<file path="config.mk">
export PLATFORM = ihp-sg13g2
export DESIGN_NAME = csr_access_ctrl
export DESIGN_NICKNAME = d
export VERILOG_FILES = /design/src/rtl/csr_access_ctrl.sv
export SDC_FILE = /design/constraint.sdc
export NUM_CORES = 1
export LEC_CHECK = 0
export BUFFER_PORTS_ARGS = -buffer_cell sg13g2_buf_2
export CAP_MARGIN = 10
export CELL_PAD_IN_SITES_DETAIL_PLACEMENT = 0
export CELL_PAD_IN_SITES_GLOBAL_PLACEMENT = 1
export CORE_ASPECT_RATIO = 0.5
export CORE_MARGIN = 18
export CORE_UTILIZATION = 40
export CTS_CLUSTER_DIAMETER = 80
export DETAILED_ROUTE_END_ITERATION = 10
export GPL_ROUTABILITY_DRIVEN = 0
export HOLD_SLACK_MARGIN = 0.02
export PLACE_DENSITY_LB_ADDON = 0.1
export SLEW_MARGIN = 30
export SYNTH_ARGS = -nofsm -noshare
export SYNTH_HDL_FRONTEND = slang
export SYNTH_SLANG_ARGS = --single-unit
</file>
<file path="constraint.sdc">
create_clock -name clk -period 8.21 [get_ports clk]
set_input_delay 0.821 -clock clk [delete_from_list [all_inputs] [get_ports clk]]
set_output_delay 0.821 -clock clk [all_outputs]
set_load 0.01 [all_outputs]
</file>
<file path="src/rtl/csr_access_ctrl.sv">
// csr_access_ctrl: Zicsr RMW, ECALL/EBREAK/MRET and trap sequencer for the M-mode CSR file; CSR_ILLEGAL_TRAP_EN adds a privilege/read-only trap.
// Latency: accept->rd_valid 2 cycles, one CSR op per 3 cycles; req_ready is low outside IDLE and while exc_valid is high.
module csr_access_ctrl #(
    parameter int DATA_WIDTH   = 32,
    parameter int FLUSH_CYCLES = 2
) (
    input  logic                  clk,
    input  logic                  rst,
    input  logic                  req_valid,
    output logic                  req_ready,
    input  logic [2:0]            req_op,
    input  logic [1:0]            req_sys,
    input  logic [11:0]           req_csr,
    input  logic [DATA_WIDTH-1:0] req_rs1_val,
    input  logic [4:0]            req_zimm,
    input  logic                  req_rs1_zero,
    input  logic [DATA_WIDTH-1:0] req_pc,
    input  logic                  exc_valid,
    input  logic [DATA_WIDTH-1:0] exc_cause,
    input  logic [DATA_WIDTH-1:0] exc_tval,
    input  logic [DATA_WIDTH-1:0] exc_pc,
    output logic [11:0]           csr_raddr,
    input  logic [DATA_WIDTH-1:0] csr_rdata,
    output logic                  csr_wen,
    output logic [11:0]           csr_waddr,
    output logic [DATA_WIDTH-1:0] csr_wdata,
    output logic                  exception_commit,
    output logic [DATA_WIDTH-1:0] exception_pc,
    output logic [DATA_WIDTH-1:0] exception_cause,
    output logic [DATA_WIDTH-1:0] exception_tval,
    output logic                  mret_commit,
    output logic                  inst_commit,
    output logic [1:0]            priv_level,
    input  logic [DATA_WIDTH-1:0] handler_addr,
    input  logic [DATA_WIDTH-1:0] mret_out,
    input  logic [DATA_WIDTH-1:0] mstatus_in,
    output logic                  rd_valid,
    output logic [DATA_WIDTH-1:0] rd_data,
    output logic                  redirect_valid,
    output logic [DATA_WIDTH-1:0] redirect_pc,
    output logic                  flush
);

    localparam logic [2:0] S_IDLE  = 3'd0;
    localparam logic [2:0] S_READ  = 3'd1;
    localparam logic [2:0] S_WRITE = 3'd2;
    localparam logic [2:0] S_TRAP  = 3'd3;
    localparam logic [2:0] S_RET   = 3'd4;
    localparam logic [2:0] S_FLUSH = 3'd5;

    localparam logic [1:0] PRIV_M = 2'b11;
    localparam logic [1:0] PRIV_U = 2'b00;
    localparam int CNT_W = (FLUSH_CYCLES > 1) ? $clog2(FLUSH_CYCLES) : 1;

    logic [2:0]            state;
    logic [1:0]            op_q;
    logic [11:0]           csr_q;
    logic [DATA_WIDTH-1:0] src_q;
    logic [DATA_WIDTH-1:0] pc_q;
    logic                  rs1_zero_q;
    logic [CNT_W-1:0]      flush_cnt;

    logic                  do_write;
    logic [DATA_WIDTH-1:0] new_val;
    logic                  illegal;
    logic                  accept;
    logic                  trap_go;
    logic [DATA_WIDTH-1:0] trap_cause;
    logic [DATA_WIDTH-1:0] trap_tval;
    logic [DATA_WIDTH-1:0] trap_pc;
    logic                  unused_bits;

    assign unused_bits = ^{mstatus_in[DATA_WIDTH-1:13], mstatus_in[10:0], handler_addr[1:0]};

    assign req_ready = !rst && (state == S_IDLE) && !exc_valid;
    assign accept    = (state == S_IDLE) && req_valid && !exc_valid;
    assign csr_raddr = (state == S_READ) ? csr_q : 12'h000;
    assign flush     = (state == S_FLUSH);

    // RS/RC with an x0/zero source is a pure read and must not touch the CSR.
    always_comb begin
        do_write = (op_q == 2'b01) || !rs1_zero_q;
        new_val  = csr_rdata & ~src_q;
        if (op_q == 2'b01)
            new_val = src_q;
        else if (op_q == 2'b10)
            new_val = csr_rdata | src_q;
    end

`ifdef CSR_ILLEGAL_TRAP_EN
    assign illegal = (priv_level < csr_q[9:8]) || ((csr_q[11:10] == 2'b11) && do_write);
`else
    assign illegal = 1'b0;
`endif

    // Every route into TRAP funnels through here so the commit values are set in one place.
    always_comb begin
        trap_go    = 1'b0;
        trap_cause = '0;
        trap_tval  = '0;
        trap_pc    = pc_q;
        case (state)
            S_IDLE: begin
                if (exc_valid) begin
                    trap_go    = 1'b1;
                    trap_cause = exc_cause;
                    trap_tval  = exc_tval;
                    trap_pc    = exc_pc;
                end else if (req_valid && (req_op[1:0] == 2'b00) && (req_sys == 2'b01)) begin
                    trap_go    = 1'b1;
                    trap_cause = (priv_level == PRIV_M) ? DATA_WIDTH'(11) : DATA_WIDTH'(8);
                    trap_pc    = req_pc;
                end else if (req_valid && (req_op[1:0] == 2'b00) && (req_sys == 2'b10)) begin
                    trap_go    = 1'b1;
                    trap_cause = DATA_WIDTH'(3);
                    trap_tval  = req_pc;
                    trap_pc    = req_pc;
                end
            end
            S_READ: begin
                if (illegal) begin
                    trap_go    = 1'b1;
                    trap_cause = DATA_WIDTH'(2);
                    trap_tval  = DATA_WIDTH'(csr_q);
                end
            end
            S_RET: begin
                if (priv_level != PRIV_M) begin
                    trap_go    = 1'b1;
                    trap_cause = DATA_WIDTH'(2);
                end
            end
            default: ;
        endcase
    end

    always_ff @(posedge clk or posedge rst) begin
        if (rst) begin
            state            <= S_IDLE;
            op_q             <= '0;
            csr_q            <= '0;
            src_q            <= '0;
            pc_q             <= '0;
            rs1_zero_q       <= 1'b0;
            flush_cnt        <= '0;
            priv_level       <= PRIV_M;
            csr_wen          <= 1'b0;
            csr_waddr        <= '0;
            csr_wdata        <= '0;
            exception_commit <= 1'b0;
            exception_pc     <= '0;
            exception_cause  <= '0;
            exception_tval   <= '0;
            mret_commit      <= 1'b0;
            inst_commit      <= 1'b0;
            rd_valid         <= 1'b0;
            rd_data          <= '0;
            redirect_valid   <= 1'b0;
            redirect_pc      <= '0;
        end else begin
            csr_wen          <= 1'b0;
            exception_commit <= 1'b0;
            mret_commit      <= 1'b0;
            inst_commit      <= 1'b0;
            rd_valid         <= 1'b0;
            redirect_valid   <= 1'b0;

            if (accept) begin
                op_q       <= req_op[1:0];
                csr_q      <= req_csr;
                src_q      <= req_op[2] ? DATA_WIDTH'(req_zimm) : req_rs1_val;
                rs1_zero_q <= req_rs1_zero;
                pc_q       <= req_pc;
            end

            if (trap_go) begin
                exception_commit <= 1'b1;
                exception_pc     <= trap_pc;
                exception_cause  <= trap_cause;
                exception_tval   <= trap_tval;
                state            <= S_TRAP;
            end else begin
                case (state)
                    S_IDLE: begin
                        if (accept) begin
                            if (req_op[1:0] != 2'b00)
                                state <= S_READ;
                            else if (req_sys == 2'b11)
                                state <= S_RET;
                            else
                                inst_commit <= 1'b1;
                        end
                    end
                    S_READ: begin
                        csr_wen     <= do_write;
                        csr_waddr   <= csr_q;
                        csr_wdata   <= new_val;
                        rd_valid    <= 1'b1;
                        rd_data     <= csr_rdata;
                        inst_commit <= 1'b1;
                        state       <= S_WRITE;
                    end
                    S_WRITE: state <= S_IDLE;
                    S_TRAP: begin
                        redirect_valid <= 1'b1;
                        redirect_pc    <= {handler_addr[DATA_WIDTH-1:2], 2'b00};
                        priv_level     <= PRIV_M;
                        flush_cnt      <= CNT_W'(FLUSH_CYCLES - 1);
                        state          <= S_FLUSH;
                    end
                    S_RET: begin
                        mret_commit    <= 1'b1;
                        inst_commit    <= 1'b1;
                        redirect_valid <= 1'b1;
                        redirect_pc    <= mret_out;
                        priv_level     <= (mstatus_in[12:11] == 2'b11) ? PRIV_M : PRIV_U;
                        flush_cnt      <= CNT_W'(FLUSH_CYCLES - 1);
                        state          <= S_FLUSH;
                    end
                    S_FLUSH: begin
                        if (flush_cnt == '0)
                            state <= S_IDLE;
                        else
                            flush_cnt <= flush_cnt - CNT_W'(1);
                    end
                    default: state <= S_IDLE;
                endcase
            end
        end
    end

endmodule

</file>
==> results.md, run 1 <==
Status:
- The run finished with clean final reports.

Power:
- Of the total power, registers draw 51.4%.
- Of the total power, the share spent switching nets is 25.09%.
- The leakage power is 2075 nW.
- The internal power of the cells totals 4.585 mW.
- The net switching power figure is 1.537 mW.
- The power per standard cell area is 194.9 nW/um^2.
- The combinational share of power is 27.2%.
- The worst supply voltage drop on vdd is 4665 uV.
- The share of total power dissipated in the clock network is 21.4%.

Floorplan:
- Once the floorplan was initialized, standard cells occupied 40.53% of the core.
- 541 I/O pins were placed.
- The area of the placeable core is 61180 sq um.
- The x dimension of the die is 388.1 um.
- The row count is 46.
- The die is 212.0 um tall.
- The design received a total of 0 well taps at floorplan.
- The floorplan step defined a die boundary enclosing 82290 sq um.

Route:
- The routed layout has 11020 vias.
- The count of antenna-violating nets left after detailed routing is 0.
- The count of TritonRoute iterations in the first routing pass is 5.
- The detailed-route wire length per cell is 33.20 um.
- The total wire length is 62540 um.
- The detailed-route vias per instance is 5.851.
- For this block, the initial DRC count from the detailed router was 512.
- The remaining design rule violation count is 0.

Logic synthesis:
- The most used flip-flop cell after synthesis is dfrbpq_1.
- The cell area that synthesis handed to floorplanning was 24790 sq um.
- The register bit total from synthesis is 294.
- The average footprint of a synthesized cell is 19.66 sq um.
- The warning count from the yosys run is 1.
- Yosys attributes the largest share of cell area to dfrbpq_1, mux2_1, o21ai_1.
- In this run, distinct cell masters in the synthesized netlist total 34.
- The largest total area in the synthesized netlist belongs to dfrbpq_1.
- The number of nets in the synthesized netlist is 1576.
- The synthesized design devotes to its leading area cell type 58.10% of total area.
- Sequential cells were found to cover 58.10% of the synthesized design area.
- The cell count after synthesis came out at 1261.

Min path:
- In this run the most critical hold path is launched from rs1_zero_q.
- The path class of the tightest hold or removal check is reg2reg.

Finish:
- The post-synthesis to final-layout area growth is 26.73%.
- Once layout is complete, the utilization of the core stands at 51.36%.
- For this run, the post-layout net count is 2197.
- The number of antenna repair diodes is 0.
- The share of cells above drive strength 1 is 30.73%.

Global routing:
- The first global-routing pass estimated 91270 um of wire.
- The aggregate global-route resource usage is 9.532%.
- Entering global routing, the biggest net connects 9 pins.
- Global routing finished with a remaining overflow of 0.
- The number of antenna violations at the first check in global routing is 0.
- The via count of the first global-routing pass is 11770.

Clock network:
- The clock reaches the later pin of the worst-skew pair after 270 ps.
- The post-CTS clock slew at the launch and capture registers of the worst setup and hold paths is 20 ps.
- The CTS tree is done.
- The buffers inserted during post-CTS setup optimization is 0.
- After clock tree synthesis, the flow added hold-fix buffers numbering 0.
- The post-cts repair resize count is 0.
- The root buffer selected by CTS is buf_16.
- The H-tree depth reported by CTS is 3.
- The number of clock buffers added by TritonCTS is 46.
- The clock passes through at most 3 buffers.
- Clock tree synthesis found a total of 294 sinks.

Job:
- The number of violations of the max-capacitance limit is 0.

STA:
- Setup repair after global routing left no endpoint under its margin.
- The setup skew after layout is 4.237 ps.
- Setup violations remaining at the end of the flow were counted as 0.
- The number of max-fanout violations in the final report is 0.
- The final count of hold timing violations is 0.
- The relative max-transition margin is 75.30%.
- The highest attainable clock frequency is 392.6 MHz.
- The shortest clock period the worst path allows after layout is 2547 ps.
- The final-layout setup total negative slack is 0 ps.
- The smallest hold slack is 278.0 ps.
- The worst-margin pin slew is 619.3 ps.
- Of the available clock period, the critical path in the final layout requires 31.02%.
- Setup slack closes at 5663 ps.
- The final number of max-transition violations came to 0.

Placed design:
- Timing analysis after detailed placement gives a worst setup slack of 5360 ps.
- Port buffering added 508 buffers.
- After legalization and detailed placement, the total HPWL measured 50890 um.

Setup path:
- STA classifies the critical path endpoint as a flop.
- The maximum fanout along the worst path is 8.
- The sort of element at the start of the critical path is an input port.
- The worst setup path startpoint is exc_valid.
- In this run the critical register-to-register path is launched from state[0].
- The worst path required time is 8340 ps.
- The arrival time of data at the critical path endpoint is 2670 ps.
- The type of the setup path with the least slack is in2reg.
==> critical path: stages <==
cell,delay [ps]
buf_2,100
nor2b_2,60
nand2_1,90
buf_1,200
buf_1,160
buf_1,200
buf_1,200
buf_1,150
buf_1,170
buf_1,180
buf_1,190
nand2_1,90
o21ai_1,60
==> area by class of cell <==
| cell class | instances | area (sq um) |
|---|---|---|
| fillers | 3470 | 29760 |
| flip-flops and latches | 294 | 14400 |
| multi-input cells | 744 | 8303 |
| repair buffers | 661 | 5719 |
| clock buffers | 49 | 2223 |
| inverters | 135 | 765.7 |
| clock inverters | 1 | 7.258 |
==> power groups by stage <==
| stage | logic [mW] | clock network [mW] | registers, mW |
|---|---|---|---|
| detailed placement | 1.69 | 0 | 3.17 |
| global placement | 1.66 | 0 | 3.15 |
| global route | 1.84 | 1.38 | 3.21 |
| CTS | 1.69 | 1.33 | 3.15 |
| floorplan | 0.968 | 0 | 3.25 |
| finish | 1.67 | 1.31 | 3.15 |
==> kinds of logic (layout without fill, tap and decap cells) <==
kind of cell,after synthesis,after routing,synth area share (%)
DFF,294,294,58.10
buffers and inverters,223,846,8.424
xor gates and xnor gates,17,17,0.9954
muxes,154,154,11.27
and+or+nand+nor,262,262,8.497
AOI/OAI and AO/OA,311,311,12.72
==> flip-flops by register name, summed over array words and instances (netlist names), 2 cells and up <==
signal / count
pc_q: 32
src_q: 32
state: 3
redirect_pc: 32
exception_cause: 32
csr_waddr: 12
exception_pc: 32
csr_wdata: 32
csr_q: 12
exception_tval: 32
rd_data: 32
op_q: 2
==> cell usage after synthesis, types with 2 or more instances <==
library cell and number:
a21o_1 12, a21oi_1 52, a21oi_2 10, a221oi_1 16
a22oi_1 82, and2_1 14, and3_1 2, buf_1 17
buf_16 6, buf_2 28, buf_4 22, buf_8 15
dfrbpq_1 294, inv_1 133, mux2_1 154, nand2_1 105
nand2b_1 31, nand3_1 2, nor2_1 69, nor2_2 4
nor2b_1 24, nor3_1 2, nor3_2 2, o21ai_1 139
or2_1 2, xnor2_1 15, xor2_1 2
==> cells in the final DEF (no fill, tap or decap), drive strengths merged, types with 12 or more instances in the layout <==
| cell type | count |
|---|---|
| and2 | 14 |
| inv | 136 |
| a21o | 12 |
| a221oi | 16 |
| a22oi | 82 |
| nor2 | 73 |
| buf | 710 |
| mux2 | 154 |
| a21oi | 62 |
| o21ai | 139 |
| nor2b | 25 |
| nand2b | 32 |
| nand2 | 106 |
| xnor2 | 15 |
| dfrbpq | 294 |
==> path summary, 6_finish.rpt <==
| path | end | slack (ps) | cells after the start |
|---|---|---|---|
| min in group asynchronous | exception_cause[3] | 900 | 2 |
| min reg2reg | csr_wen | 280 | 1 |
| min | csr_wen | 280 | 1 |
| max in group asynchronous | rd_data[19] | 5690 | 9 |
| max reg2reg | src_q[15] | 6070 | 12 |
| max | src_q[15] | 5660 | 13 |
==> metal layers <==
metal   vias up  wire length [um]  global-route usage [%]
Metal1     5731                 -                       -
Metal4        0              1270                 0.03072
Metal2     5117             38600                   26.56
Metal3      176             22670                   12.93
Metal5        -                 0                       0
==> per-stage QoR <==
step	cell area, sq um	std cells	power [mW]
final	31420	1884	6.123
after detailed placement	29190	1834	4.853
after global placement	29190	1834	4.812
after CTS	31420	1884	6.174
after floorplan	24790	1261	4.215
after global routing	31420	1884	6.421
Note: power is estimated with default switching activity, not from simulation.
==> run 2: changes to the inputs <==
==> constraint.sdc (replaced) <==
create_clock -name clk -period 2.4 [get_ports clk]
set_input_delay 0.24 -clock clk [delete_from_list [all_inputs] [get_ports clk]]
set_output_delay 0.24 -clock clk [all_outputs]
set_load 0.01 [all_outputs]
==> run 2 against run 1 <==
Sequential power rose to 3.4 times the previous value; clock power rose to 3.4 times the previous value; routed wire length rose by 1.6%; critical path type is now reg2reg; largest power group unchanged.
==> results.md, run 2 (synthesized netlist as in run 1, its figures left out) <==
Status:
- The run finished with clean final reports.

Setup path:
- The worst setup path startpoint is state[2].
- The sum of buffers and inverters on the critical path is 3.
- The slowest stage of the critical path belongs to the cell nor2_1.
- The signal on the critical path passes through buf_1 -> nand2b_2 -> nor2_1 -> buf_1 -> buf_1 -> nand2_1 -> o21ai_1.
- Data on the critical path arrives at its endpoint at 1920 ps.
- The maximum fanout along the worst path is 8.
- The endpoint identified for the worst register-to-register timing path is exception_cause[4].
- The worst path required time is 2530 ps.
- The worst setup path is captured at a flop.
- The internal reg-to-reg setup slack is 610 ps.
- The type of the setup path with the least slack is reg2reg.
- The sort of element at the start of the critical path is a flop.
- The delay of the slowest cell on the worst path is 490 ps.
- The cell that appears most often on the critical path is buf_1.
- The cell depth of the worst flop-to-flop path is 7.
- On the critical path the largest part of the delay comes from simple AND/OR/NAND/NOR gates.
- The source of the worst register-to-register timing path is state[2].

STA:
- The final number of max-transition violations is 0.
- Clock skew on the completed layout was measured at 4.919 ps.
- Static timing analysis puts the maximum clock frequency at 558.4 MHz.
- Headroom to the max-slew limit came out at 76.66%.
- The part of the cycle the worst path needs is 74.61%.
- The routed design could run at a clock period as short as 1791 ps.
- For the final routed database, the setup TNS stands at 0 ps.
- The setup slack after layout is 609.3 ps.
- The final count of hold timing violations is 0.
- At the pin with the least slew margin, the transition time is 585.3 ps.
- Setup repair after global routing left no endpoint under its margin.
- The number of max-fanout violations in the final report came to 0.
- Setup violations remaining at the end of the flow were counted as 0.

Placed design:
- The placed instances occupy a cell area of 29330 sq um.
- Input and output buffers added on the ports amount to 508.
- The post-detailed-placement half-perimeter wirelength is 52180 um.
- Including well taps, the total number of placed cells is 1850.
- At the placement stage, the worst setup path has a slack of 585.3 ps.

Finish:
- In the final layout, the share of cells above drive strength 1 is 30.89%.
- Leaving out fill and tap cells, the most frequent cell in the layout is buf_2.
- The net count of the finished layout is 2213.
- The area growth from synthesis to layout is 27.29%.
- The post-route cell area is 31560 sq um.
- The number of antenna diodes in the final layout is 0.
- For this run, the number of standard cells in the final layout without fillers is 1900.
- Leaving out fill and tap cells, the most frequent cells in the layout are buf_2, dfrbpq_1, buf_1.

Clock network:
- In this run, post-CTS repair resized a total of 0 instances.
- The post-CTS clock slew at the launch and capture registers of the worst setup and hold paths is 30 ps.
- The CTS tree is done.
- The number of buffers between clock root and the deepest sink is 3.
- The count of clock tree sinks is 294.
- The clock tree synthesis step divided the H-tree into 3 levels.
- The buffers inserted during post-CTS setup optimization is 0.
- The number of buffers created by CTS is 46.
- In this run, post-CTS hold repair placed 0 buffers.
- Clock latency on the worst-skew pair, taken at its later pin, is 270 ps.
- The cell sitting at the root of the clock tree is a buf_16.

Floorplan:
- The x dimension of the die is 388.1 um.
- The die boundary height is 212.0 um.
- The die outline area is 82290 sq um.
- The initial utilization of the core area, before any placement, comes to 40.53%.
- During I/O placement, the number of pins put on the boundary was 541.
- After floorplanning, the core was sized to cover 61180 sq um.
- The floorplan has 46 rows.
- Across the placement rows, the number of tap cells is 0.

Power:
- The switching share of power is 25.21%.
- For this design the static power due to leakage is 2058 nW.
- The worst-case IR drop observed on VDD is 13230 uV.
- Sequential cells burn 51.4% of the power.
- The power per standard cell area is 665.6 nW/um^2.
- Combinational cells account for 27.3% of the total power.
- The cell internal power dissipation is 15.71 mW.
- For this design the total switching power over the nets is 5.297 mW.
- The clock power share is 21.3%.
- The total power after layout is 21.01 mW.

Route:
- Summing over every cut layer, the via total after detailed routing is 11010.
- Before antenna repair, the detailed router went through 4 iterations.
- The detailed-route vias per instance is 5.796.
- The routed wire length on Metal4 is 1219 um.
- After detailed routing, the wire length on Metal2 is 39630 um.
- After detailed routing, the average wire length per cell comes to 33.44 um.
- The wire length on Metal3 is 22700 um.
- The count of antenna-violating nets left after detailed routing is 0.
- The iteration-0 DRC count of the detailed router is 522.
- For this run, design rule violations remaining after detail routing come to 0.
- Summed over all layers, the routed wires come to 63550 um.

Global routing:
- The global-route wire length before repair is 92640 um.
- The via count of the first global-routing pass came to 11770.
- Entering global routing, the biggest net connects 9 pins.
- The number of antenna violations at the first check in global routing is 0.
- In the global route stage, overall resource usage came out at 9.700%.
- Global routing finished with a remaining overflow of 0.

Min path:
- The worst-case hold path end point is exception_cause[10].
- The worst hold path depth is 3.
- The type of the tightest min-delay check is in2reg.
- The launch instance of the worst min-delay path is exc_cause[10].

Job:
- Max-cap violations in this run came to 0.
run 2: changes by cell type in the layout (fill, tap and decap cells not counted):
cell / delta
buf_2: +6
buf_1: +9
inv_1: -1
inv_4: +1
buf_4: +1
run 2: area by class of cell:
cell class,count,area (sq um)
Timing Repair Buffer,677,5853
Sequential cell,294,14400
Clock inverter,1,7.258
Multi-Input combinational cell,744,8303
Fill cell,3520,29620
Clock buffer,49,2223
Inverter,135,771.1
run 2: through the flow:
| stage | utilization [%] | hold slack (ps) |
|---|---|---|
| after detailed placement | 47.94 | 270.7 |
| after global routing | 51.59 | 92.56 |
| final | 51.59 | 132.5 |
| after global placement | 47.94 | 260.7 |
| after floorplan | - | 251.4 |
| after CTS | 51.59 | 90.13 |
run 2: worst max path at each step:
| stage | end | slack, ps | cells past startpoint |
|---|---|---|---|
| 6_report | exception_cause[4] | 610 | 7 |
| 3_3_place_gp | exception_pc[26] | 580 | 8 |
| 4_1_cts | exception_tval[30] | 590 | 7 |
| 2_1_floorplan | csr_q[0] | 670 | 1 |
| 3_5_place_dp | exception_pc[23] | 590 | 8 |
| 5_1_grt | exception_cause[13] | 430 | 7 |
run 2: worst reg2reg max path, stage by stage, from the launching register on:
cell	delay (ps)
dfrbpq_1	180
buf_1	140
nand2b_2	210
nor2_1	490
buf_1	270
buf_1	210
nand2_1	90
o21ai_1	50
run 2: per-layer routing:
metal   vias up  share of wire, %  GRT usage, %
Metal2     5106                62         27.38
Metal3      142                36         12.82
Metal1     5764                 -             -
Metal4        0               1.9        0.1075
Metal5        -                 0             0
run 2: power groups by stage:
stage                     sequential, mW  combinational, mW  clock, mW
final                               10.8               5.74       4.48
after detailed placement            10.8               5.81          0
after floorplan                     11.0               3.31          0
after global routing                11.0               6.30       4.71
after CTS                           10.8               5.83       4.53
after global placement              10.8               5.73          0
==> run 3: changes to the inputs <==
==> constraint.sdc (replaced) <==
create_clock -name clk -period 1.7 [get_ports clk]
set_input_delay 0.17 -clock clk [delete_from_list [all_inputs] [get_ports clk]]
set_output_delay 0.17 -clock clk [all_outputs]
set_load 0.01 [all_outputs]
==> run 3 against run 2 <==
Sequential cell count is the same; cell count up 1.3%; sequential power increased by 41%; via count up 1.3%; register-to-register slack worse by 360 ps; core utilization up 0.85 points; first-iteration DRC count up 8.2%; critical path type is now reg2out; largest cell class unchanged; largest power group unchanged.
==> results.md, run 3 (synthesized netlist as in run 1, its figures left out) <==
Finish:
- The post-route cell area is 32080 sq um.
- Once layout is complete, the utilization of the core stands at 52.44%.
- The library cell used most frequently in the layout, excluding fill and tap cells, is buf_2.
- The total area of sequential cells is 14400 sq um.
- Fill cells in the final layout number 3410.
- Relative to the synthesized area, the layout overhead comes to 29.40%.
- In the final layout, the share of cells above drive strength 1 is 32.28%.
- The number of antenna repair diodes is 0.
- The area of the multi-input gates is 8303 sq um.
- Leaving out fill and tap cells, the most frequent cells in the layout are buf_2, dfrbpq_1, mux2_1.
- The number of nets in the layout is 2237.

STA:
- The final count of hold timing violations is 0.
- The part of the cycle the worst path needs is 88.65%.
- The highest attainable clock frequency is 663.5 MHz.
- Headroom to the max-slew limit came out at 86.17%.
- The final-layout setup total negative slack is 0 ps.
- Setup repair after global routing left no endpoint under its margin.
- The clock arrives with 4.923 ps of skew.
- The number of max-fanout violations in the final report is 0.
- The shortest clock period the worst path allows after layout is 1507 ps.
- The setup violation total in the final timing report is 0.
- The worst-margin pin slew is 346.8 ps.
- The final number of max-transition violations is 0.

Min path:
- The path class of the tightest hold or removal check is in2reg.
- The launch instance of the worst min-delay path is exc_cause[18].

Global routing:
- The global routing stage identified its most utilized layer as Metal2.
- The via count of the first global-routing pass is 11710.
- The Metal2 layer usage reported by global route is 26.88%.
- The number of antenna violations at the first check in global routing came to 0.
- The Metal4 demand-to-capacity share in global routing is 0.04608%.
- Global routing consumed, on the Metal3 layer, 12.89% of the routing resources.
- The largest net degree at the start of global routing is 9.
- Global routing used 9.595% of the available tracks.
- Summed over all layers, the global routing overflow is 0.
- The first global-routing pass estimated 91120 um of wire.

Clock network:
- In this run the number of H-tree levels came out at 3.
- The buffers inserted during post-CTS setup optimization is 0.
- Counting every sink on the clock net gives 294.
- The CTS tree is done.
- After clock tree synthesis, the clock-pin slew on the worst setup and hold paths is 30 ps.
- Buffers inserted during clock tree synthesis total 46.
- The root buffer cell chosen for the clock tree is buf_16.
- The number of buffers between clock root and the deepest sink is 3.
- At the later pin of the worst-skew pair, clock insertion delay measures 270 ps.

Floorplan:
- The total area inside the core boundary comes to 61180 sq um.
- The initial core utilization is 40.53%.
- 541 I/O pins were placed.
- Measured along the y axis, the die boundary spans 212.0 um.
- The number of tap cells added at floorplan is 0.
- The x dimension of the die is 388.1 um.
- The row count is 46.
- The die covers 82290 sq um.

Placed design:
- The count of buffers inserted at the top-level ports is 508.
- Once placement finished, the instance area stood at 29700 sq um.
- Detailed placement ended at an HPWL of 52180 um.

Route:
- Detailed routing inserted a total of 11150 vias.
- The remaining design rule violation count is 0.
- After detailed routing, the average wire length per cell comes to 33.12 um.
- The count of TritonRoute iterations in the first routing pass is 4.
- The detail route stage leaves a number of antenna-violating nets equal to 0.
- The iteration-0 DRC count of the detailed router is 565.
- The detailed-route vias per instance is 5.796.
- The final layout contains routed wiring with a total length of 63720 um.

Setup path:
- Together, buffers and inverters on the worst path number 4.
- The startpoint identified for the worst register-to-register timing path is state[0].
- The worst setup path is launched from a flop.
- STA classifies the critical path endpoint as a primary output.
- The worst path required time is 1530 ps.
- In this design, the stage delay of the slowest critical-path cell is 220 ps.
- The critical path starts at state[0].
- In this run the worst path has a maximum fanout of 8.
- The type of the setup path with the least slack is reg2out.
- In this design, the largest share of critical-path delay is due to simple AND/OR/NAND/NOR gates.
- The critical path goes through nor2b_1 -> nand2b_1 -> inv_4 -> buf_8 -> buf_1 -> and2_1 -> buf_2.
- The arrival time of data at the critical path endpoint is 1340 ps.
- The slowest stage of the critical path is the dfrbpq_1 cell.

Power:
- The sequential fraction of design power is 50.9%.
- Summed over all nets, the switching power comes to 7.527 mW.
- For this design the ratio of total power to cell area is 932.3 nW/um^2.
- The switching share of power is 25.16%.
- The worst supply voltage drop on vdd is 15210 uV.
- The clock power share is 21.1%.
- The analysis attributes to cell leakage a power of 2050 nW.
- Internal power comes to 22.38 mW.
- The combinational share of power is 27.9%.

Job:
- The number of violations of the max-capacitance limit is 0.

Status:
- The run finished with clean final reports.
run 3: changes by cell type in the layout (fill, tap and decap cells not counted), sizes merged:
| cell | before | now |
|---|---|---|
| buf | 726 | 741 |
| dlygate4sd3 | 0 | 9 |
run 3: path summary, 6_finish.rpt:
path / endpoint / slack [ps] / depth (start not counted)
max in group asynchronous: exception_tval[27] / 920 / 5
hold / removal: exception_cause[18] / 60 / 3
hold reg to reg: csr_wen / 270 / 1
setup / recovery: csr_raddr[0] / 190 / 7
min in group asynchronous: exception_cause[3] / 160 / 2
setup reg to reg: exception_pc[25] / 250 / 8
run 3: power by group through the flow:
stage	Combinational, mW	Sequential, mW	Clock [mW]
floorplan	4.68	15.5	0
global placement	8.30	15.2	0
detailed placement	8.42	15.3	0
CTS	8.47	15.3	6.39
global route	9.13	15.5	6.64
finish	8.36	15.2	6.32
run 3: metal layers:
| metal | vias to the layer above | part of all wire [%] | routed length (um) |
|---|---|---|---|
| Metal1 | 5804 | - | - |
| Metal2 | 5220 | 63 | 39860 |
| Metal3 | 128 | 36 | 23070 |
| Metal4 | 0 | 1.2 | 790 |
| Metal5 | - | 0 | 0 |
run 3: layout make-up:
cell class / count / area share, %
Inverter: 135 / 2.415
Clock buffer: 49 / 6.928
Multi-Input combinational cell: 744 / 25.88
Timing Repair Buffer: 701 / 19.86
Sequential cell: 294 / 44.89
Clock inverter: 1 / 0.02262
run 3: worst register-to-register path, stage by stage (launching register included):
cell,delay (ps)
dfrbpq_1,210
nor2_2,120
nand2b_2,160
buf_1,180
a21oi_2,220
buf_8,150
buf_2,130
a21oi_1,50
o21ai_1,100
run 3: per-stage QoR:
stage / hold slack [ps] / total power, mW / worst slack [ps] / instances
6_report: 62.90 / 29.91 / 192.9 / 1924
5_1_grt: 22.17 / 31.27 / 34.09 / 1924
4_1_cts: 20.84 / 30.12 / 53.06 / 1924
3_5_place_dp: 264.3 / 23.74 / 191.7 / 1865
3_3_place_gp: 261.6 / 23.55 / 261.4 / 1865
2_1_floorplan: 251.4 / 20.19 / 38.60 / 1261
run 3: timing repair:
| item | 4_1_cts | 5_1_grt |
|---|---|---|
| endpoints found under the hold margin | 9 | 0 |
| setup endpoints to repair | 0 | 11 |
| hold buffers | 9 | 0 |
| resized for setup | 0 | 2 |
